Note: the PDK is modified. The flow below ran on IHP SG13G2 with a modified .lib file, in which the cells' delays, pin capacitances and power were randomly rescaled. The results are therefore not those of the original IHP SG13G2. The other PDK files (.lef, .gds, wire RC) are unchanged.

File: src/rtl/demux4_saidas_32bits_pkg.sv
// Shared types and sizes for the registered 1-to-4 demultiplexer.
package demux_pkg;
  localparam int LARGURA = 32;
  localparam int NSAIDAS = 4;

  typedef logic [1:0]         sel_t;
  typedef logic [LARGURA-1:0] palavra_t;

  // One-hot slot decode; every select value maps to exactly one slot.
  function automatic logic [NSAIDAS-1:0] decodifica(input sel_t s);
    logic [NSAIDAS-1:0] um;
    um = {{(NSAIDAS-1){1'b0}}, 1'b1};
    return um << s;
  endfunction
endpackage

File: src/rtl/demux4_saidas_32bits_if.sv
// Producer/consumer bus of the demultiplexer: the master drives select, data and strobes,
// the slave (the demux) returns the slot contents and status.
interface demux4_saidas_32bits_if;
  import demux_pkg::*;

  sel_t               controlador;
  palavra_t           entrada;
  logic               escreve;
  logic [NSAIDAS-1:0] consome;
  palavra_t           saida0;
  palavra_t           saida1;
  palavra_t           saida2;
  palavra_t           saida3;
  logic [NSAIDAS-1:0] valido;
  logic               cheio;
  logic               erro;
  logic [7:0]         contador;

  modport master (
    output controlador, entrada, escreve, consome,
    input  saida0, saida1, saida2, saida3, valido, cheio, erro, contador
  );

  modport slave (
    input  controlador, entrada, escreve, consome,
    output saida0, saida1, saida2, saida3, valido, cheio, erro, contador
  );
endinterface

File: src/rtl/demux4_saidas_32bits_registrador_slot.sv
// One holding slot: a data word plus a valid flag. A load always wins over a clear,
// so a same-cycle consume only retires the word being replaced.
module registrador_slot
  import demux_pkg::*;
(
  input  logic     clk,
  input  logic     reset,
  input  logic     carrega,
  input  logic     limpa,
  input  palavra_t dado,
  output palavra_t q,
  output logic     valido
);

  always_ff @(posedge clk) begin
    if (reset) begin
      q      <= '0;
      valido <= 1'b0;
    end else if (carrega) begin
      q      <= dado;
      valido <= 1'b1;
    end else if (limpa) begin
      valido <= 1'b0;
    end
  end

endmodule

File: src/rtl/demux4_saidas_32bits.sv
// Registered 1-to-4 demultiplexer with per-slot valid/acknowledge and a write counter.
// Define DEMUX_PROTECT_EN to drop (and flag on erro) writes that would overwrite an unconsumed slot.
module demux4_saidas_32bits
  import demux_pkg::*;
(
  input logic                    clk,
  input logic                    reset,
  demux4_saidas_32bits_if.slave  bus
);

  logic [NSAIDAS-1:0] alvo;
  logic [NSAIDAS-1:0] bloqueado;
  logic [NSAIDAS-1:0] carrega;
  logic [NSAIDAS-1:0] valido;
  palavra_t           q [NSAIDAS];
  logic [7:0]         contador;

  assign alvo = bus.escreve ? decodifica(bus.controlador) : '0;

`ifdef DEMUX_PROTECT_EN
  // A live word is protected unless its consumer acknowledges it in the same cycle.
  assign bloqueado = alvo & valido & ~bus.consome;
`else
  assign bloqueado = '0;
`endif

  assign carrega = alvo & ~bloqueado;

  for (genvar i = 0; i < NSAIDAS; i++) begin : g_slot
    registrador_slot u_slot (
      .clk     (clk),
      .reset   (reset),
      .carrega (carrega[i]),
      .limpa   (bus.consome[i]),
      .dado    (bus.entrada),
      .q       (q[i]),
      .valido  (valido[i])
    );
  end

  always_ff @(posedge clk) begin
    if (reset) begin
      contador <= 8'd0;
    end else if (|carrega) begin
      contador <= contador + 8'd1;
    end
  end

`ifdef DEMUX_PROTECT_EN
  logic erro;
  always_ff @(posedge clk) begin
    if (reset) begin
      erro <= 1'b0;
    end else begin
      erro <= |bloqueado;
    end
  end
`else
  logic erro;
  assign erro = 1'b0;
`endif

  assign bus.saida0   = q[0];
  assign bus.saida1   = q[1];
  assign bus.saida2   = q[2];
  assign bus.saida3   = q[3];
  assign bus.valido   = valido;
  assign bus.cheio    = &valido;
  assign bus.erro     = erro;
  assign bus.contador = contador;

endmodule

File: src/flat_wrapper.sv
// flat-port wrapper written by rule: the top's interface ports become plain ports
module demux4_saidas_32bits_flat import demux_pkg::*;
  (clk, reset, bus_controlador, bus_entrada, bus_escreve, bus_consome, bus_saida0, bus_saida1, bus_saida2, bus_saida3, bus_valido, bus_cheio, bus_erro, bus_contador);
  demux4_saidas_32bits_if bus_i ();
  input logic clk;
  input logic reset;
  input wire logic [$bits(bus_i.controlador)-1:0] bus_controlador;
  input wire logic [$bits(bus_i.entrada)-1:0] bus_entrada;
  input wire logic [$bits(bus_i.escreve)-1:0] bus_escreve;
  input wire logic [$bits(bus_i.consome)-1:0] bus_consome;
  output wire logic [$bits(bus_i.saida0)-1:0] bus_saida0;
  output wire logic [$bits(bus_i.saida1)-1:0] bus_saida1;
  output wire logic [$bits(bus_i.saida2)-1:0] bus_saida2;
  output wire logic [$bits(bus_i.saida3)-1:0] bus_saida3;
  output wire logic [$bits(bus_i.valido)-1:0] bus_valido;
  output wire logic [$bits(bus_i.cheio)-1:0] bus_cheio;
  output wire logic [$bits(bus_i.erro)-1:0] bus_erro;
  output wire logic [$bits(bus_i.contador)-1:0] bus_contador;
  assign bus_i.controlador = bus_controlador;
  assign bus_i.entrada = bus_entrada;
  assign bus_i.escreve = bus_escreve;
  assign bus_i.consome = bus_consome;
  assign bus_saida0 = bus_i.saida0;
  assign bus_saida1 = bus_i.saida1;
  assign bus_saida2 = bus_i.saida2;
  assign bus_saida3 = bus_i.saida3;
  assign bus_valido = bus_i.valido;
  assign bus_cheio = bus_i.cheio;
  assign bus_erro = bus_i.erro;
  assign bus_contador = bus_i.contador;
  demux4_saidas_32bits u_core (.clk(clk), .reset(reset), .bus(bus_i));
endmodule
File: config.mk
export PLATFORM = ihp-sg13g2
export DESIGN_NAME = demux4_saidas_32bits_flat
export DESIGN_NICKNAME = d
export VERILOG_FILES = /design/src/rtl/demux4_saidas_32bits_pkg.sv /design/src/rtl/demux4_saidas_32bits_if.sv /design/src/rtl/demux4_saidas_32bits_registrador_slot.sv /design/src/rtl/demux4_saidas_32bits.sv /design/src/flat_wrapper.sv
export SDC_FILE = /design/constraint.sdc
export NUM_CORES = 1
export LEC_CHECK = 0
export BUFFER_PORTS_ARGS = -buffer_cell sg13g2_buf_2
export CAP_MARGIN = 0
export CORE_AREA = 20 20 191 194
export DETAILED_ROUTE_END_ITERATION = 8
export DIE_AREA = 0 0 211 214
export LIB_FILES = /design/modified/sg13g2_stdcell_typ_1p20V_25C.lib
export SLEW_MARGIN = 20
export SYNTH_ARGS = -nofsm -noshare
export SYNTH_HDL_FRONTEND = slang
export SYNTH_SLANG_ARGS = --single-unit
File: constraint.sdc
create_clock -name clk -period 1.5 [get_ports clk]
set_clock_uncertainty 0.1 [all_clocks]
set_input_delay 0 -clock clk [delete_from_list [all_inputs] [get_ports clk]]
set_output_delay 0 -clock clk [all_outputs]
set_load 0.05 [all_outputs]
File: ihp-sg13g2_excerpts/config.mk
# Excerpt of ihp-sg13g2/config.mk
# A value set with ?= is a default, which the design's own settings replace.
export DONT_USE_CELLS += \
sg13g2_lgcp_1 \
sg13g2_sighold \
sg13g2_slgcp_1 \
sg13g2_dfrbp_2
export IO_PLACER_V ?= Metal2
export IO_PLACER_H ?= Metal3
export CORE_MARGIN ?= 17.5
export PLACE_DENSITY ?= 0.65
export MIN_ROUTING_LAYER    ?= Metal2
export MAX_ROUTING_LAYER    ?= Metal5
File: ihp-sg13g2_excerpts/tech.lef
# Excerpt of ihp-sg13g2/lef/sg13g2_tech.lef
LAYER Metal1
  TYPE ROUTING ;
  DIRECTION HORIZONTAL ;
  PITCH 0.42 ;
  WIDTH 0.16 ;
END Metal1
LAYER Metal2
  TYPE ROUTING ;
  DIRECTION VERTICAL ;
  PITCH 0.48 ;
  WIDTH 0.20 ;
END Metal2
LAYER Metal3
  TYPE ROUTING ;
  DIRECTION HORIZONTAL ;
  PITCH 0.42 ;
  WIDTH 0.20 ;
END Metal3
LAYER Metal4
  TYPE ROUTING ;
  DIRECTION VERTICAL ;
  PITCH 0.48 ;
  WIDTH 0.20 ;
END Metal4
LAYER Metal5
  TYPE ROUTING ;
  DIRECTION HORIZONTAL ;
  PITCH 0.42 ;
  WIDTH 0.20 ;
END Metal5
# Excerpt of ihp-sg13g2/lef/sg13g2_stdcell.lef
SITE CoreSite
  CLASS CORE ;
  SIZE 0.48 BY 3.78 ;
END CoreSite
File: ihp-sg13g2_excerpts/setRC.tcl
# Excerpt of ihp-sg13g2/setRC.tcl
# kohm/um and pF/um, for estimates until the routed wires are extracted.
set_layer_rc -layer Metal2 -resistance 2.53519E-03 -capacitance 1.69121E-04
set_layer_rc -layer Metal3 -resistance 1.54329E-03 -capacitance 1.82832E-04
set_layer_rc -layer Metal4 -resistance 6.31424E-04 -capacitance 1.66454E-04
set_layer_rc -layer Metal5 -resistance 6.84051E-04 -capacitance 8.57431E-05
set_wire_rc -signal -resistance 2.07259E-03 -capacitance 1.73072E-04
set_wire_rc -clock -resistance 2.48603E-03 -capacitance 1.44812E-04
File: ihp-sg13g2_excerpts/modified/cells.lib
/* modified .lib (not the original values) */
/* An excerpt, not the whole library; the values are the modified ones that the flow read. It holds,
   for a selection of cell families, the type with the most total area after synthesis (run 1). Some
   cells of the worst setup path after layout (run 1) are included. Delay tables are given for some
   arcs of that path, cut to the rows and columns near its slews and loads. The other tables are
   samples, cut to their first index points. Other cells, attributes and tables are omitted. */
/* /design/modified/sg13g2_stdcell_typ_1p20V_25C.lib (modified) */
library (sg13g2_stdcell_typ_1p20V_25C) {
  delay_model : table_lookup;
  capacitive_load_unit (1,pf);
  leakage_power_unit : "1pW";
  time_unit : "1ns";
  voltage_unit : "1V";
  nom_voltage : 1.2;
  power_lut_template (POWER_7x7ds1) {
    variable_1 : input_transition_time;
    variable_2 : total_output_net_capacitance;
  }
  lu_table_template (TIMING_DELAY_7x7ds1) {
    variable_1 : input_net_transition;
    variable_2 : total_output_net_capacitance;
  }
  power_lut_template (passive_POWER_7x1ds1) {
    variable_1 : input_transition_time;
  }
  cell (sg13g2_a21oi_1) {
    area : 9.072;
    cell_leakage_power : 46.9356;
    pin (Y) {
      direction : "output";
      function : "!((A1*A2)+B1)";
      timing () {
        related_pin : "A1";
        timing_sense : negative_unate;
        timing_type : combinational;
        cell_rise (TIMING_DELAY_7x7ds1) {
          index_1 ("0.0186, 0.0966");
          index_2 ("0.001, 0.0234");
          values ( \
            "0.055354, 0.21087", \
            "0.0857244, 0.249171" \
          );
        }
      }
      internal_power () {
        related_pin : "B1";
        rise_power (POWER_7x7ds1) {
          index_1 ("0.0186, 0.0966, 0.174");
          index_2 ("0.001, 0.0234");
          values ( \
            "0.00141106, 0.0016926", \
            "0.00137366, 0.00153601", \
            "0.00147055, 0.00148784" \
          );
        }
      }
    }
    pin (A1) {
      direction : "input";
      capacitance : 0.00286322;
    }
    pin (A2) {
      direction : "input";
      capacitance : 0.00289702;
    }
    pin (B1) {
      direction : "input";
      capacitance : 0.00273438;
    }
  }
  cell (sg13g2_and4_1) {
    area : 14.5152;
    cell_leakage_power : 95.7027;
    pin (X) {
      direction : "output";
      function : "(A*B*C*D)";
      timing () {
        related_pin : "A";
        timing_sense : positive_unate;
        timing_type : combinational;
        cell_rise (TIMING_DELAY_7x7ds1) {
          index_1 ("0.0186, 0.0966, 0.174");
          index_2 ("0.001, 0.0234");
          values ( \
            "0.12061, 0.208449", \
            "0.152492, 0.241058", \
            "0.178531, 0.268069" \
          );
        }
      }
    }
    pin (A) {
      direction : "input";
      capacitance : 0.00260675;
    }
    pin (B) {
      direction : "input";
      capacitance : 0.00274537;
    }
    pin (C) {
      direction : "input";
      capacitance : 0.00274031;
    }
    pin (D) {
      direction : "input";
      capacitance : 0.00274907;
    }
  }
  cell (sg13g2_buf_1) {
    area : 7.2576;
    cell_leakage_power : 59.5712;
    pin (X) {
      direction : "output";
      function : "A";
    }
    pin (A) {
      direction : "input";
      capacitance : 0.00285187;
    }
  }
  cell (sg13g2_buf_2) {
    area : 9.072;
    pin (X) {
      direction : "output";
      function : "A";
      timing () {
        related_pin : "A";
        timing_sense : positive_unate;
        timing_type : combinational;
        cell_fall (TIMING_DELAY_7x7ds1) {
          index_1 ("0.0186, 0.0966");
          index_2 ("0.001, 0.0468");
          values ( \
            "0.0610477, 0.122568", \
            "0.0973287, 0.160149" \
          );
        }
      }
    }
    pin (A) {
      direction : "input";
      capacitance : 0.00330027;
    }
  }
  cell (sg13g2_dfrbpq_1) {
    area : 48.9888;
    cell_leakage_power : 331.835;
    pin (Q) {
      direction : "output";
      function : "IQ";
      timing () {
        related_pin : "CLK";
        timing_sense : non_unate;
        timing_type : rising_edge;
        cell_rise (TIMING_DELAY_7x7ds1) {
          index_1 ("0.0186, 0.0966");
          index_2 ("0.001, 0.0234, 0.039");
          values ( \
            "0.261041, 0.369999, 0.442336", \
            "0.323785, 0.433702, 0.506234" \
          );
        }
      }
    }
    pin (CLK) {
      direction : "input";
      capacitance : 0.00252041;
      internal_power () {
        rise_power (passive_POWER_7x1ds1) {
          index_1 ("0.0186, 0.0966");
          values ( \
            "0.0117096, 0.0113001" \
          );
        }
      }
    }
    pin (D) {
      direction : "input";
      capacitance : 0.00129185;
    }
    pin (RESET_B) {
      direction : "input";
      capacitance : 0.00462886;
    }
    ff (IQ,IQN) {
      clear : "RESET_B'";
      clocked_on : "CLK";
      next_state : "D";
    }
  }
  cell (sg13g2_dlygate4sd3_1) {
    area : 16.3296;
    pin (X) {
      direction : "output";
      function : "A";
      timing () {
        related_pin : "A";
        timing_sense : positive_unate;
        timing_type : combinational;
        cell_fall (TIMING_DELAY_7x7ds1) {
          index_1 ("0.0186, 0.0966, 0.174");
          index_2 ("0.001, 0.0234");
          values ( \
            "0.35893, 0.437052", \
            "0.402075, 0.480173", \
            "0.438218, 0.516379" \
          );
        }
      }
    }
    pin (A) {
      direction : "input";
      capacitance : 0.00189221;
    }
  }
  cell (sg13g2_inv_1) {
    area : 5.4432;
    cell_leakage_power : 26.4613;
    pin (Y) {
      direction : "output";
      function : "!(A)";
      timing () {
        related_pin : "A";
        timing_sense : negative_unate;
        timing_type : combinational;
        cell_rise (TIMING_DELAY_7x7ds1) {
          index_1 ("0.0186, 0.0966, 0.174");
          index_2 ("0.001, 0.0234, 0.039");
          values ( \
            "0.0217986, 0.0899907, 0.135825", \
            "0.0422234, 0.135022, 0.182683", \
            "0.0524269, 0.170692, 0.223911" \
          );
        }
      }
    }
    pin (A) {
      direction : "input";
      capacitance : 0.00249468;
    }
  }
  cell (sg13g2_mux2_1) {
    area : 18.144;
    cell_leakage_power : 172.437;
    pin (X) {
      direction : "output";
      function : "(!S*A0)+(S*A1)";
      timing () {
        related_pin : "A0";
        timing_sense : positive_unate;
        timing_type : combinational;
        cell_rise (TIMING_DELAY_7x7ds1) {
          index_1 ("0.0186, 0.0966, 0.174");
          index_2 ("0.001, 0.0234");
          values ( \
            "0.0979808, 0.185564", \
            "0.142025, 0.230021", \
            "0.171996, 0.2611" \
          );
        }
      }
    }
    pin (A0) {
      direction : "input";
      capacitance : 0.00300299;
    }
    pin (A1) {
      direction : "input";
      capacitance : 0.00311538;
    }
    pin (S) {
      direction : "input";
      capacitance : 0.00545433;
    }
  }
  cell (sg13g2_nand2_1) {
    area : 7.2576;
    cell_leakage_power : 38.9979;
    pin (Y) {
      direction : "output";
      function : "!(A*B)";
      internal_power () {
        related_pin : "B";
        rise_power (POWER_7x7ds1) {
          index_1 ("0.0186, 0.0966, 0.174");
          index_2 ("0.001, 0.0234");
          values ( \
            "0.00120843, 0.00129983", \
            "0.00111393, 0.0012155", \
            "0.001186, 0.0011773" \
          );
        }
      }
    }
    pin (A) {
      direction : "input";
      capacitance : 0.00320338;
    }
    pin (B) {
      direction : "input";
      capacitance : 0.00330571;
    }
  }
  cell (sg13g2_nand3_1) {
    area : 9.072;
    pin (Y) {
      direction : "output";
      function : "!(A*B*C)";
      timing () {
        related_pin : "C";
        timing_sense : negative_unate;
        timing_type : combinational;
        cell_fall (TIMING_DELAY_7x7ds1) {
          index_1 ("0.0186, 0.0966");
          index_2 ("0.001, 0.0234");
          values ( \
            "0.0891557, 0.30032", \
            "0.129313, 0.34907" \
          );
        }
      }
    }
    pin (A) {
      direction : "input";
      capacitance : 0.00319654;
    }
    pin (B) {
      direction : "input";
      capacitance : 0.00334053;
    }
    pin (C) {
      direction : "input";
      capacitance : 0.00330688;
    }
  }
  cell (sg13g2_nor2b_1) {
    area : 9.072;
    cell_leakage_power : 67.7342;
    pin (Y) {
      direction : "output";
      function : "!(A+!B_N)";
    }
    pin (A) {
      direction : "input";
      capacitance : 0.00315736;
    }
    pin (B_N) {
      direction : "input";
      capacitance : 0.0024472;
    }
  }
  cell (sg13g2_nor2b_2) {
    area : 12.7008;
    pin (Y) {
      direction : "output";
      function : "!(A+!B_N)";
      timing () {
        related_pin : "A";
        timing_sense : negative_unate;
        timing_type : combinational;
        cell_rise (TIMING_DELAY_7x7ds1) {
          index_1 ("0.0186, 0.0966");
          index_2 ("0.001, 0.0468");
          values ( \
            "0.039324, 0.213655", \
            "0.0656708, 0.258871" \
          );
        }
      }
    }
    pin (A) {
      direction : "input";
      capacitance : 0.00612538;
    }
    pin (B_N) {
      direction : "input";
      capacitance : 0.00289491;
    }
  }
  cell (sg13g2_o21ai_1) {
    area : 9.072;
    cell_leakage_power : 91.1808;
    pin (Y) {
      direction : "output";
      function : "!((A1+A2)*B1)";
      timing () {
        related_pin : "A1";
        timing_sense : negative_unate;
        timing_type : combinational;
        cell_rise (TIMING_DELAY_7x7ds1) {
          index_1 ("0.0186, 0.0966, 0.174");
          index_2 ("0.001, 0.0234");
          values ( \
            "0.0741941, 0.248226", \
            "0.105837, 0.284196", \
            "0.126411, 0.314979" \
          );
        }
      }
    }
    pin (A1) {
      direction : "input";
      capacitance : 0.00374242;
    }
    pin (A2) {
      direction : "input";
      capacitance : 0.00370807;
    }
    pin (B1) {
      direction : "input";
      capacitance : 0.00356269;
    }
  }
  cell (sg13g2_or3_1) {
    area : 12.7008;
    cell_leakage_power : 80.4692;
    pin (X) {
      direction : "output";
      function : "(A+B+C)";
      timing () {
        related_pin : "A";
        timing_sense : positive_unate;
        timing_type : combinational;
        cell_rise (TIMING_DELAY_7x7ds1) {
          index_1 ("0.0186, 0.0966");
          index_2 ("0.001, 0.0234, 0.039");
          values ( \
            "0.0865056, 0.177144, 0.235715", \
            "0.141292, 0.232459, 0.290977" \
          );
        }
      }
    }
    pin (A) {
      direction : "input";
      capacitance : 0.00313902;
    }
    pin (B) {
      direction : "input";
      capacitance : 0.00305843;
    }
    pin (C) {
      direction : "input";
      capacitance : 0.00290773;
    }
  }
  cell (sg13g2_tiehi) {
    area : 7.2576;
    cell_leakage_power : 27.2911;
    pin (L_HI) {
      direction : "output";
      function : "1";
    }
  }
  cell (sg13g2_xnor2_1) {
    area : 14.5152;
    cell_leakage_power : 91.5405;
    pin (Y) {
      direction : "output";
      function : "!(A^B)";
      timing () {
        related_pin : "A";
        timing_sense : non_unate;
        timing_type : combinational;
        cell_rise (TIMING_DELAY_7x7ds1) {
          index_1 ("0.0186, 0.0966");
          index_2 ("0.001, 0.0234, 0.039");
          values ( \
            "0.070171, 0.240475, 0.356488", \
            "0.1057, 0.281972, 0.398454" \
          );
        }
      }
    }
    pin (A) {
      direction : "input";
      capacitance : 0.00702724;
    }
    pin (B) {
      direction : "input";
      capacitance : 0.00636039;
    }
  }
}
Results with the modified .lib:
* After elaboration in Yosys (flattened, before gate mapping) *
Cells that the tools add are included.

word-level totals
  register bits after elaboration = 140
  bits of input ports = 41
  output and inout port bits = 142
  word-level logic and storage cells = 26

operators by class
  $add $sub $neg = 1
  shift-type cells = 1
  mux-type cells = 9
  reductions and logical operators = 6

operators with widths
  operator             number
  $add 8x1->8 const B  1
  $mux 1               8
  $reduce_bool 2->1    4
  $mux 4               1
  $reduce_and 4->1     1
  $reduce_or 4->1      1
  $shl 1x2->4 const A  1

* Depth between registers and ports, before layout *
Gate-level depths: netlist (run 1).

  word-level depth = 3
  gate-level depth with buffers = 6
  gate-level depth less buffers = 3

* Cells and area by module *
From an unflattened synthesis (run 1), not the netlist that was laid out.

second synthesis, totals
  cells, all modules = 619
  area total of the unflattened synthesis = 11521.4 sq um

modules (own cells, without submodules)
  module                times used  cells each  area each (sq um)  sequential area each (sq um)
  registrador_slot      4           143         2688.9             1616.6
  demux4_saidas_32bits  1           47          765.7              391.9

* Worst setup path before layout (run 1) *
Ideal clock, no wire load.

  kind = flip-flop to flip-flop
  start = register u_core.contador[0] (netlist: u_core.bus.contador[0])
  end = register u_core.contador[7] (netlist: u_core.bus.contador[7])
  library setup time = 0.215 ns
  arrival = 1.299 ns
  required time = 1.185 ns
  path slack = -0.114 ns
  cell stages (with the launch flop) = 5
  buffers on the path = 1
  clock period less this slack = 1.614 ns
  path through = dfrbpq_1 > nand4_1 > buf_2 > or3_1 > a21oi_1

between the ends
  word-level cells in the longest chain between the ends = 1

ends and longest elaborated chain
  item                    RTL line                    text
  from (decl)             demux4_saidas_32bits.sv:16  logic [7:0] contador;
  from (signal assigned)  demux4_saidas_32bits.sv:45  contador <= contador + 8'd1;
  $add 8x1->8             demux4_saidas_32bits.sv:45

No other way between the ends.
A chain may end at the register's enable or synchronous reset.

* Worst setup path in the final report (run 1) *
  start = input bus_controlador[0]
  end = register u_core.g_slot[2].u_slot.q[1]

between the ends
  word-level cells in the longest chain between the ends = 2

ends and longest elaborated chain
  item                  RTL line                                     text
  from (decl)           flat_wrapper.sv:7                            input wire logic [$bits(bus_i.controlador)-1:0] bus_controlador;
  $shl 1x2->4           demux4_saidas_32bits_pkg.sv:13               return um << s;
  $mux 4                demux4_saidas_32bits.sv:18                   assign alvo = bus.escreve ? decodifica(bus.controlador) : '0;
  to (signal assigned)  demux4_saidas_32bits_registrador_slot.sv:20  q <= dado;
  to (decl)             demux4_saidas_32bits_registrador_slot.sv:11  output palavra_t q,

No other way between the ends.

* Use of the excerpt's cells after synthesis (run 1) *
instances and area
  cell type                      number  area of all instances (sq um)
  dfrbpq_1                       140     6858.4
  a21oi_1                        103     934.4
  nand2_1                        98      711.2
  mux2_1                         29      526.2
  o21ai_1                        37      335.7
  nand3_1                        35      317.5
  nor2b_1                        33      299.4
  buf_1                          29      210.5
  buf_2                          10      90.7
  or3_1                          4       50.8
  xnor2_1                        2       29.0
  and4_1                         1       14.5
  nor2b_2                        1       12.7
  tiehi                          1       7.3
  inv_1                          1       5.4
  types not in the excerpt (11)  74      1094.1
  total                          598     11497.9

* Worst setup path after layout (run 1), arc by arc *
Extracted parasitics: loads include the wires, and delays are computed at the effective capacitance, not at the whole load.

start of the path
  kind = input port to flip-flop
  arrival at the input port = 0.0000 ns

arc by arc
  cell type      pins   edges       wire delay to the input (ns)  slew at the input (ns)  fanout  load capacitance (pF)  cell delay (ns)
  dlygate4sd3_1  A->X   fall->fall  0.0000                        0.0001                  1       0.0077                 0.3721
  buf_2          A->X   fall->fall  0.0001                        0.0501                  6       0.0262                 0.1097
  nor2b_2        A->Y   fall->rise  0.0003                        0.0524                  3       0.0141                 0.1030
  buf_2          A->X   rise->rise  0.0002                        0.0995                  8       0.0470                 0.1648
  buf_2          A->X   rise->rise  0.0003                        0.1026                  6       0.0322                 0.1437
  nand3_1        C->Y   rise->fall  0.0001                        0.0761                  1       0.0034                 0.1424
  dlygate4sd3_1  A->X   fall->fall  0.0000                        0.1027                  1       0.0044                 0.4167
  a21oi_1        A1->Y  fall->rise  0.0000                        0.0407                  1       0.0023                 0.0732

at the end point
  arrival = 1.5268 ns
  required time = 1.6071 ns
  path slack = 0.0803 ns

Results with the modified .lib:
==> flow_metrics.env, run 1 <==
export IMPL_ys_warnings_count=1
export IMPL_ys_types=26
export IMPL_r2r_setup_slack_ns=0.11
export IMPL_clk_pin_slew_ns=0.02
export IMPL_antenna_found_initial=0
export IMPL_num_antenna_cells=0
export IMPL_clock_path_buffers=3
export IMPL_grt_start_max_net_pins=17
export IMPL_grt_first_pass_wirelength_um=41640
export IMPL_initial_core_util_pct=39.67
export IMPL_area_delta_synth_final_pct=42.88
export IMPL_total_power_uw=10950
export IMPL_cp_arrival_ns=1.53
export IMPL_hp_class="primary input to register"
export IMPL_cp_required_ns=1.61
export IMPL_maxSlewHeadroom_pct=83.55
export IMPL_path_cells="dlygate4sd3_1 -> buf_2 -> nor2b_2 -> buf_2 -> buf_2 -> nand3_1 -> dlygate4sd3_1 -> a21oi_1"
export IMPL_die_area_um2=45150
export IMPL_core_rowCount=45
export IMPL_place_detailed_hpwl_um=21250
export IMPL_port_buffers=181
export IMPL_wl_um=27700
export IMPL_cts_root_buf="buf_8"
export IMPL_place_gp_congestion=0.5492
export IMPL_hold_violations=0
export IMPL_whs_endpoint="u_core.g_slot[0].u_slot.q[21]$_SDFFE_PP0P_"
export IMPL_dpl_instance_area_um2=14110
export IMPL_ios=183
export IMPL_fmax_mhz=704.4
export IMPL_first_global_vias=5691
export IMPL_cp_end_kind="register"
export IMPL_outcome="finished with violations"
export IMPL_wl_metal4_um=206
export IMPL_first_iter_violations=235
export IMPL_drive_gt1_share_pct=25.07
export IMPL_postSynthCellCount=598
export IMPL_coreArea_um2=28990
export IMPL_wire_per_inst_um=26.40
export IMPL_dr_pass1_iters=4
export IMPL_fill_cells=1575
export IMPL_drv_slew=0
export IMPL_worstPathMaxFanout=8
export IMPL_cp_start_kind="primary input"
export IMPL_vias=5391
export IMPL_p_leak_uw=0.4456
export IMPL_r2r_start="u_core.bus.contador[1]$_SDFFE_PP0P_"
export IMPL_fin_nets=1080
export IMPL_cts_buffers=49
export IMPL_hold_depth=5
export IMPL_violations="max-fanout violations"
export IMPL_cts_tree="built"
export IMPL_die_height_um=214
export IMPL_viasPerCell=5.139
export IMPL_peakVddDrop_mv=15.09
export IMPL_ys_ff_latch=140
export IMPL_fp_dieW_um=211
export IMPL_timing_rr_end="u_core.bus.contador[4]$_SDFFE_PP0P_"
export IMPL_synth_avg_cell_area_um2=19.23
export IMPL_drv_fanout=1
export IMPL_worst_slew_pin_slew_ns=0.4126
export IMPL_drt_metal2_wl_um=15240
export IMPL_grt_usage_pct=8.229
export IMPL_drc_errors=0
export IMPL_power_density_nw_per_um2=666.7
export IMPL_final_period_utilization_pct=94.65
export IMPL_slowest_stage="dlygate4sd3_1"
export IMPL_cts_sinks=140
export IMPL_clock_latency_ns=0.42
export IMPL_drv_cap=0
export IMPL_ant_nets=0
export IMPL_setup_viol=0
export IMPL_tap_cells=0
export IMPL_design_area_um2=16430
export IMPL_synth_area_um2=11500
export IMPL_slowest_delay_ns=0.42
export IMPL_top_layer_used="Metal4"
export IMPL_htree_levels=5
export IMPL_r2r_cells=5
export IMPL_period_minus_slack_ns=1.420
export IMPL_hold_start="bus_escreve"
export IMPL_dr_wl_metal3_um=12250
export IMPL_critical_path_class="primary input to register"
export IMPL_crit_path_frequent_cell="buf_2"
export IMPL_tns_ns=0
export IMPL_overflow=0
export IMPL_ys_seq_area_share_pct=59.65
[cell usage in the layout, fill, tap and decap left out]
cell type,netlist,routed
nor2_1,4,4
nor2b_2,1,1
nand2_1,98,98
tielo,1,1
dfrbpq_1,140,134
nand3b_1,34,34
buf_16,3,16
buf_2,10,199
mux2_1,29,29
o21ai_1,37,37
buf_4,14,2
and3_1,1,1
nand3_1,35,35
xor2_1,2,2
and4_1,1,1
nand2b_1,5,5
nor2b_1,33,33
mux2_2,3,3
buf_1,29,64
a21oi_1,103,103
inv_1,1,12
or3_1,4,4
dfrbpq_2,0,6
tiehi,1,140
buf_8,5,36
nand4_1,2,2
xnor2_1,2,2
dlygate4sd3_1,0,45
[timing repair]
item	in CTS	in global routing
hold buffers	45	0
setup endpoints to repair	0	5
resized for setup	0	1
hold endpoints to repair	135	0
setup buffers	0	1
[registers in the layout (all words and copies together) (netlist names)]
name and count:
u_core.g_slot.u_slot.valido 4, u_core.bus.contador 8, u_core.g_slot.u_slot.q 128
[report_power, final]
| group | switching, uW | total [uW] | internal (uW) |
|---|---|---|---|
| clock | 1460 | 4630 | 3170 |
| sequential | 47.2 | 5570 | 5520 |
| combinational | 496 | 756 | 260 |
| total | 2000 | 11000 | 8950 |
[worst max-delay path: cells and delay by family]
family	cells	cell delay (ns)
AND/OR/NAND/NOR	2	0.24
buffers and inverters	5	1.20
AO/OA/AOI/OAI	1	0.07
[cells in the mapped netlist (all sizes together)]
cell	n	area share, %
nor2	4	0.25
o21ai	37	2.9
and4	1	0.13
buf	61	6.6
nor2b	34	2.7
nand4	2	0.19
tielo	1	0.063
a21oi	103	8.1
or3	4	0.44
nand2	98	6.2
xnor2	2	0.25
mux2	32	5.1
nand3	35	2.8
dfrbpq	140	60
xor2	2	0.25
nand2b	5	0.39
and3	1	0.11
inv	1	0.047
tiehi	1	0.063
nand3b	34	3.8
[cells by family after synthesis]
kind of cell,Yosys count,synth area share [%]
simple gates,218,16.93
compound gates,140,11.05
flops,140,59.65
buf+inv,62,6.644
mux,32,5.097
xor+xnor,4,0.5050
other cells,2,0.1262
[metrics by stage]
stage                     std cells  hold WS, ns  setup slack, ns  util, %
after floorplan                 737      0.06020        0.0006992        -
after global placement          942       0.1643          0.03783    48.69
after detailed placement        942       0.1706          0.04702    48.69
after CTS                      1048      0.05538          0.02828    56.64
after global routing           1049      0.02657         -0.01445    56.68
final                          1049      0.04283          0.08032    56.68
[metal layers]
| metal | up-vias | global-route usage (%) |
|---|---|---|
| Metal2 | 2462 | 20.83 |
| Metal1 | 2889 | - |
| Metal5 | - | 0 |
| Metal4 | 0 | 0.2685 |
| Metal3 | 40 | 12.82 |
[cell type report]
cell class | instances | area (um2) | area share [%]
timing repair buffer | 312 | 3097 | 18.85
clock buffer | 50 | 1511 | 9.200
clock inverter | 11 | 59.88 | 0.3645
inverter | 1 | 5.443 | 0.03313
tie | 141 | 1023 | 6.229
sequential | 140 | 6869 | 41.82
multi-input combinational | 394 | 3861 | 23.50
[how the worst max path moves through the flow]
stage	from	end	slack (ns)
6_report	bus_controlador[0]	u_core.g_slot[2].u_slot.q[1]$_SDFFE_PP0P_	0.08
4_1_cts	u_core.bus.contador[0]$_SDFFE_PP0P_	u_core.bus.contador[4]$_SDFFE_PP0P_	0.03
5_1_grt	u_core.bus.contador[1]$_SDFFE_PP0P_	u_core.bus.contador[4]$_SDFFE_PP0P_	-0.01
3_3_place_gp	bus_escreve	u_core.g_slot[2].u_slot.q[24]$_SDFFE_PP0P_	0.04
2_1_floorplan	u_core.bus.contador[3]$_SDFFE_PP0P_	u_core.bus.contador[7]$_SDFFE_PP0P_	0.0007
3_5_place_dp	u_core.bus.contador[0]$_SDFFE_PP0P_	u_core.bus.contador[4]$_SDFFE_PP0P_	0.05
Power figures use the tool's default switching activity.
==> run 2, diff against run 1 <==
Settings changed: SETUP_SLACK_MARGIN set to 0.5.
Results with the modified .lib:
==> flow_metrics.env, run 2 (synthesis results as in run 1) <==
export IMPL_top_regs="u_core.g_slot.u_slot.q (128), u_core.bus.contador (8), u_core.g_slot.u_slot.valido (4)"
export IMPL_period_minus_slack_ns=1.271
export IMPL_dr_pass1_iters=4
export IMPL_grt_first_pass_wirelength_um=41380
export IMPL_clock_latency_ns=0.40
export IMPL_worstPathMaxFanout=6
export IMPL_viasPerCell=5.189
export IMPL_largest_reg_flops=128
export IMPL_ant_nets=0
export IMPL_cp_required_ns=1.59
export IMPL_cts_sinks=140
export IMPL_p_leak_uw=0.4237
export IMPL_cp_end_kind="register"
export IMPL_htree_levels=5
export IMPL_timing_hold_ws_ns=0.02800
export IMPL_hold_violations=0
export IMPL_critical_path_class="register to register"
export IMPL_cts_tree="built"
export IMPL_power_density_nw_per_um2=595.2
export IMPL_mostFrequentLayoutCell="buf_8"
export IMPL_total_power_uw=11180
export IMPL_die_area_um2=45150
export IMPL_area_delta_synth_final_pct=63.37
export IMPL_final_period_utilization_pct=84.71
export IMPL_clk_pin_slew_ns=0.03
export IMPL_place_detailed_hpwl_um=20430
export IMPL_fill_cells=1380
export IMPL_regMostFlops="u_core.g_slot.u_slot.q"
export IMPL_place_gp_congestion=0.5641
export IMPL_coreArea_um2=28990
export IMPL_outcome="finished with violations"
export IMPL_hp_class="primary input to register"
export IMPL_fmax_mhz=787.0
export IMPL_violations="max-fanout violations"
export IMPL_overflow=0
export IMPL_rsz0062_at_grt="true"
export IMPL_cts_root_buf="buf_8"
export IMPL_initial_core_util_pct=39.67
export IMPL_setup_ws_ns=0.2293
export IMPL_setup_viol=0
export IMPL_tap_cells=0
export IMPL_num_antenna_cells=0
export IMPL_first_iter_violations=267
export IMPL_wire_per_inst_um=27.19
export IMPL_tns_ns=0
export IMPL_peakVddDrop_mv=9.788
export IMPL_regArea_um2=7112
export IMPL_maxSlewHeadroom_pct=84.86
export IMPL_multi_input_area_um2=3870
export IMPL_drv_slew=0
export IMPL_drv_cap=0
export IMPL_cts_buffers=49
export IMPL_die_height_um=214
export IMPL_drv_fanout=1
export IMPL_core_rowCount=45
export IMPL_fp_dieW_um=211
export IMPL_fin_nets=1113
export IMPL_pre_cts_ws_ns=0.1228
export IMPL_clock_path_buffers=3
export IMPL_cp_arrival_ns=1.36
export IMPL_wl_um=29420
export IMPL_cp_start_kind="register"
export IMPL_first_global_vias=5818
export IMPL_fin_util_pct=64.81
export IMPL_vias=5615
export IMPL_worst_slew_pin_slew_ns=0.3797
export IMPL_drive_gt1_share_pct=37.43
export IMPL_layout_common_cells="buf_8, dfrbpq_2, tiehi"
export IMPL_antenna_found_initial=0
export IMPL_grt_usage_pct=8.180
export IMPL_grt_start_max_net_pins=17
export IMPL_port_buffers=181
export IMPL_ios=183
export IMPL_drc_errors=0
-- run 2: cell count changes in the layout (fill, tap and decap cells not counted), moves of 4 or more --
cell	delta
dlygate4sd3_1	-4
buf_4	+29
dfrbpq_1	-134
buf_2	-141
buf_8	+117
buf_1	+30
dfrbpq_2	+134
-- run 2: worst paths after layout --
check,from,endpoint,slack [ns],cells past startpoint
max,u_core.bus.contador[4]$_SDFFE_PP0P_,u_core.bus.contador[7]$_SDFFE_PP0P_,0.23,3
min,bus_controlador[0],u_core.g_slot[2].u_slot.q[29]$_SDFFE_PP0P_,0.03,5
max reg2reg,u_core.bus.contador[4]$_SDFFE_PP0P_,u_core.bus.contador[7]$_SDFFE_PP0P_,0.23,3
min reg2reg,u_core.g_slot[0].u_slot.q[5]$_SDFFE_PP0P_,u_core.g_slot[0].u_slot.q[5]$_SDFFE_PP0P_,0.40,2
-- run 2: area by class of cell --
cell class,instances,share of cell area [%]
multi-input combinational,394,20.60
clock inverter,12,0.3477
inverter,1,0.02898
timing repair buffer,345,27.70
tie,141,5.448
sequential,140,37.86
clock buffer,49,8.007
-- run 2: metrics by stage --
stage | cell area (um2) | std cells
2_1_floorplan | 12770 | 737
3_3_place_gp | 14360 | 945
3_5_place_dp | 14360 | 945
4_1_cts | 17260 | 1061
5_1_grt | 18780 | 1082
6_report | 18780 | 1082
-- run 2: routing by layer --
layer | wire length (um) | part of all wire [%] | global-route usage, % | vias up
Metal5 | 0 | 0 | 0 | -
Metal4 | 601 | 2.0 | 0.1492 | 0
Metal3 | 11890 | 40 | 12.43 | 87
Metal2 | 16930 | 58 | 21.23 | 2562
Metal1 | - | - | - | 2966
-- run 2: worst max-delay path: stages, from the launching register on --
cell	delay [ns]
dfrbpq_2	0.37
nand4_1	0.25
or3_1	0.27
a21oi_2	0.08
-- run 2: power breakdown --
part	total [uW]	internal (uW)	switching [uW]
logic	923	409	514
clock network	4620	3160	1460
registers	5640	5570	71.0
total	11200	9140	2050
-- run 2: timing repair --
item / CTS / global route
setup buffers: 14 / 21
hold endpoints to repair: 133 / 0
gates resized for setup: 98 / 183
pin swaps: 9 / 5
hold buffers: 41 / 0
endpoints found under the setup margin: 76 / 179
gates cloned: 0 / 0
==> run 3, diff against run 2 <==
Settings changed: ABC_AREA set to 1, CORE_AREA 20 20 191 194 to 20 20 202 205, DIE_AREA 0 0 211 214 to 0 0 222 225.
Clock period 1.5 ns to 1.13 ns, I/O delays scaled along.
Results with the modified .lib:
==> flow_metrics.env, run 3 <==
export IMPL_rsz0062_at_grt="true"
export IMPL_fmax_mhz=767.1
export IMPL_ctsHoldBuffers=36
export IMPL_power_density_nw_per_um2=714.4
export IMPL_drv_slew=0
export IMPL_setup_ws_ns=-0.1736
export IMPL_antenna_found_initial=0
export IMPL_vias=5908
export IMPL_wl_um=32990
export IMPL_violations="negative hold slack, max-fanout violations, negative setup slack"
export IMPL_ios=183
export IMPL_first_iter_violations=203
export IMPL_drv_cap=0
export IMPL_htree_levels=5
export IMPL_final_period_utilization_pct=115.4
export IMPL_grt_start_max_net_pins=17
export IMPL_fin_nets=1272
export IMPL_first_global_vias=6399
export IMPL_setup_viol=6
export IMPL_initial_core_util_pct=39.69
export IMPL_cp_required_ns=1.22
export IMPL_cp_end_kind="register"
export IMPL_fin_util_pct=66.94
export IMPL_mostFrequentLayoutCell="nor2_2"
export IMPL_outcome="finished with violations"
export IMPL_tap_cells=0
export IMPL_regMostFlops="u_core.g_slot.u_slot.q"
export IMPL_viasPerCell=4.757
export IMPL_synth_most_common_cell="nor2_2"
export IMPL_cts_tree="built"
export IMPL_fill_cells=1468
export IMPL_hp_class="primary input to register"
export IMPL_die_height_um=225
export IMPL_ant_nets=0
export IMPL_fp_dieW_um=222
export IMPL_period_minus_slack_ns=1.304
export IMPL_pre_cts_ws_ns=-0.1427
export IMPL_postSynthCellCount=630
export IMPL_clock_latency_ns=0.41
export IMPL_clock_path_buffers=3
export IMPL_ys_types=27
export IMPL_grt_usage_pct=8.618
export IMPL_synth_avg_cell_area_um2=20.74
export IMPL_port_buffers=181
export IMPL_cp_arrival_ns=1.40
export IMPL_cts_root_buf="buf_8"
export IMPL_total_power_uw=15740
export IMPL_dr_pass1_iters=4
export IMPL_area_delta_synth_final_pct=68.63
export IMPL_ys_seq_area_share_pct=52.49
export IMPL_largest_reg_flops=128
export IMPL_layout_common_cells="nor2_2, buf_8, dfrbpq_2, tiehi, nor3_2"
export IMPL_synth_area_top_cells="dfrbpq_1, nor3_2, nor2_2"
export IMPL_grt_first_pass_wirelength_um=48310
export IMPL_yosys_top_cells_count="nor2_2, dfrbpq_1, nor3_2"
export IMPL_place_detailed_hpwl_um=22640
export IMPL_cp_start_kind="register"
export IMPL_synthFlopType="dfrbpq_1"
export IMPL_cts_buffers=49
export IMPL_wire_per_inst_um=26.56
export IMPL_overflow=0
export IMPL_synth_top_area_share_pct=52.49
export IMPL_yosys_area_top_type="dfrbpq_1"
export IMPL_worstPathMaxFanout=4
export IMPL_die_area_um2=49950
export IMPL_cts_sinks=140
export IMPL_timing_hold_ws_ns=-0.1250
export IMPL_hold_violations=14
export IMPL_critical_path_class="register to register"
export IMPL_core_rowCount=48
export IMPL_place_gp_congestion=0.5226
export IMPL_clk_pin_slew_ns=0.02
export IMPL_coreArea_um2=32920
export IMPL_drc_errors=0
export IMPL_worst_slew_pin_slew_ns=0.2141
export IMPL_drv_fanout=1
export IMPL_ys_warnings_count=1
export IMPL_peakVddDrop_mv=9.357
export IMPL_maxSlewHeadroom_pct=91.46
export IMPL_num_antenna_cells=0
export IMPL_p_leak_uw=0.4808
export IMPL_top_regs="u_core.g_slot.u_slot.q (128), u_core.bus.contador (8), u_core.g_slot.u_slot.valido (4)"
export IMPL_synth_area_um2=13070
export IMPL_ys_ff_latch=140
export IMPL_drive_gt1_share_pct=72.46
[run 3: changes by cell type in the layout (fill, tap and decap cells not counted), moves of 26 or more]
cell	previous run	this run
a21oi_1	102	0
buf_1	94	120
buf_2	58	123
buf_8	153	197
mux2_1	29	0
nand2_1	97	1
nand3_1	35	1
nand3b_1	34	0
nor2_2	0	250
nor2b_1	33	0
nor3_2	0	135
o21ai_1	37	0
[run 3: final timing paths]
path / startpoint / end / slack (ns) / depth (start not counted)
worst max-delay path: u_core.bus.contador[1]$_SDFFE_PP0P_ / u_core.bus.contador[7]$_SDFFE_PP0P_ / -0.17 / 5
worst min-delay path: bus_escreve / u_core.bus.contador[0]$_SDFFE_PP0P_ / -0.12 / 4
worst max register to register: u_core.bus.contador[1]$_SDFFE_PP0P_ / u_core.bus.contador[7]$_SDFFE_PP0P_ / -0.17 / 5
worst min register to register: u_core.g_slot[3].u_slot.q[4]$_SDFFE_PP0P_ / u_core.g_slot[3].u_slot.q[4]$_SDFFE_PP0P_ / 0.41 / 2
[run 3: timing repair]
action | in CTS | in global routing
gates resized for setup | 320 | 43
pin swaps | 66 | 12
gates cloned | 0 | 0
endpoints found under the setup margin | 281 | 281
setup buffers | 115 | 34
endpoints found under the hold margin | 135 | 14
[run 3: layer usage]
| metal | GRT usage (%) | up-vias | wire (um) |
|---|---|---|---|
| Metal5 | 0 | - | 15 |
| Metal3 | 13.76 | 62 | 13830 |
| Metal4 | 0 | 3 | 381 |
| Metal2 | 21.43 | 2626 | 18770 |
| Metal1 | - | 3217 | - |
[run 3: worst max-delay path, cell delays in order (launching register included)]
cell and delay (ns):
dfrbpq_2 0.32, and3_2 0.17, nand2_2 0.08, nor3_2 0.17
a21oi_2 0.13, nor3_2 0.12
[run 3: cell families (layout without fill, tap and decap cells)]
logic type | after synthesis | after routing | share of synthesized area (%)
flip-flops | 140 | 140 | 52.49
AO/OA/AOI/OAI | 5 | 5 | 0.3888
other | 2 | 141 | 0.1111
AND/OR/NAND/NOR | 421 | 421 | 37.61
buffers and inverters | 62 | 535 | 9.400
[run 3: metrics by stage]
| stage | setup TNS (ns) | instances | area (um2) |
|---|---|---|---|
| final | -0.6430 | 1242 | 22040 |
| after CTS | -0.6110 | 1208 | 21680 |
| after global placement | -0.7465 | 995 | 16490 |
| after floorplan | -1.094 | 769 | 14720 |
| after detailed placement | -1.019 | 995 | 16490 |
| after global routing | -1.205 | 1242 | 22040 |
[run 3: power breakdown]
part / internal (uW) / switching [uW] / total, uW
sequential: 7510 / 150 / 7660
combinational: 832 / 1060 / 1900
clock: 4210 / 1980 / 6190
total: 12500 / 3200 / 15700
[run 3: final cells by class]
cell class / count / area (um2) / share of cell area (%)
Sequential cell: 140 / 7112 / 32.28
Timing Repair Buffer: 460 / 6820 / 30.95
Multi-Input combinational cell: 426 / 5323 / 24.16
Clock buffer: 50 / 1511 / 6.859
Tie cell: 141 / 1023 / 4.644
Inverter: 13 / 179.6 / 0.8152
Clock inverter: 12 / 65.32 / 0.2964
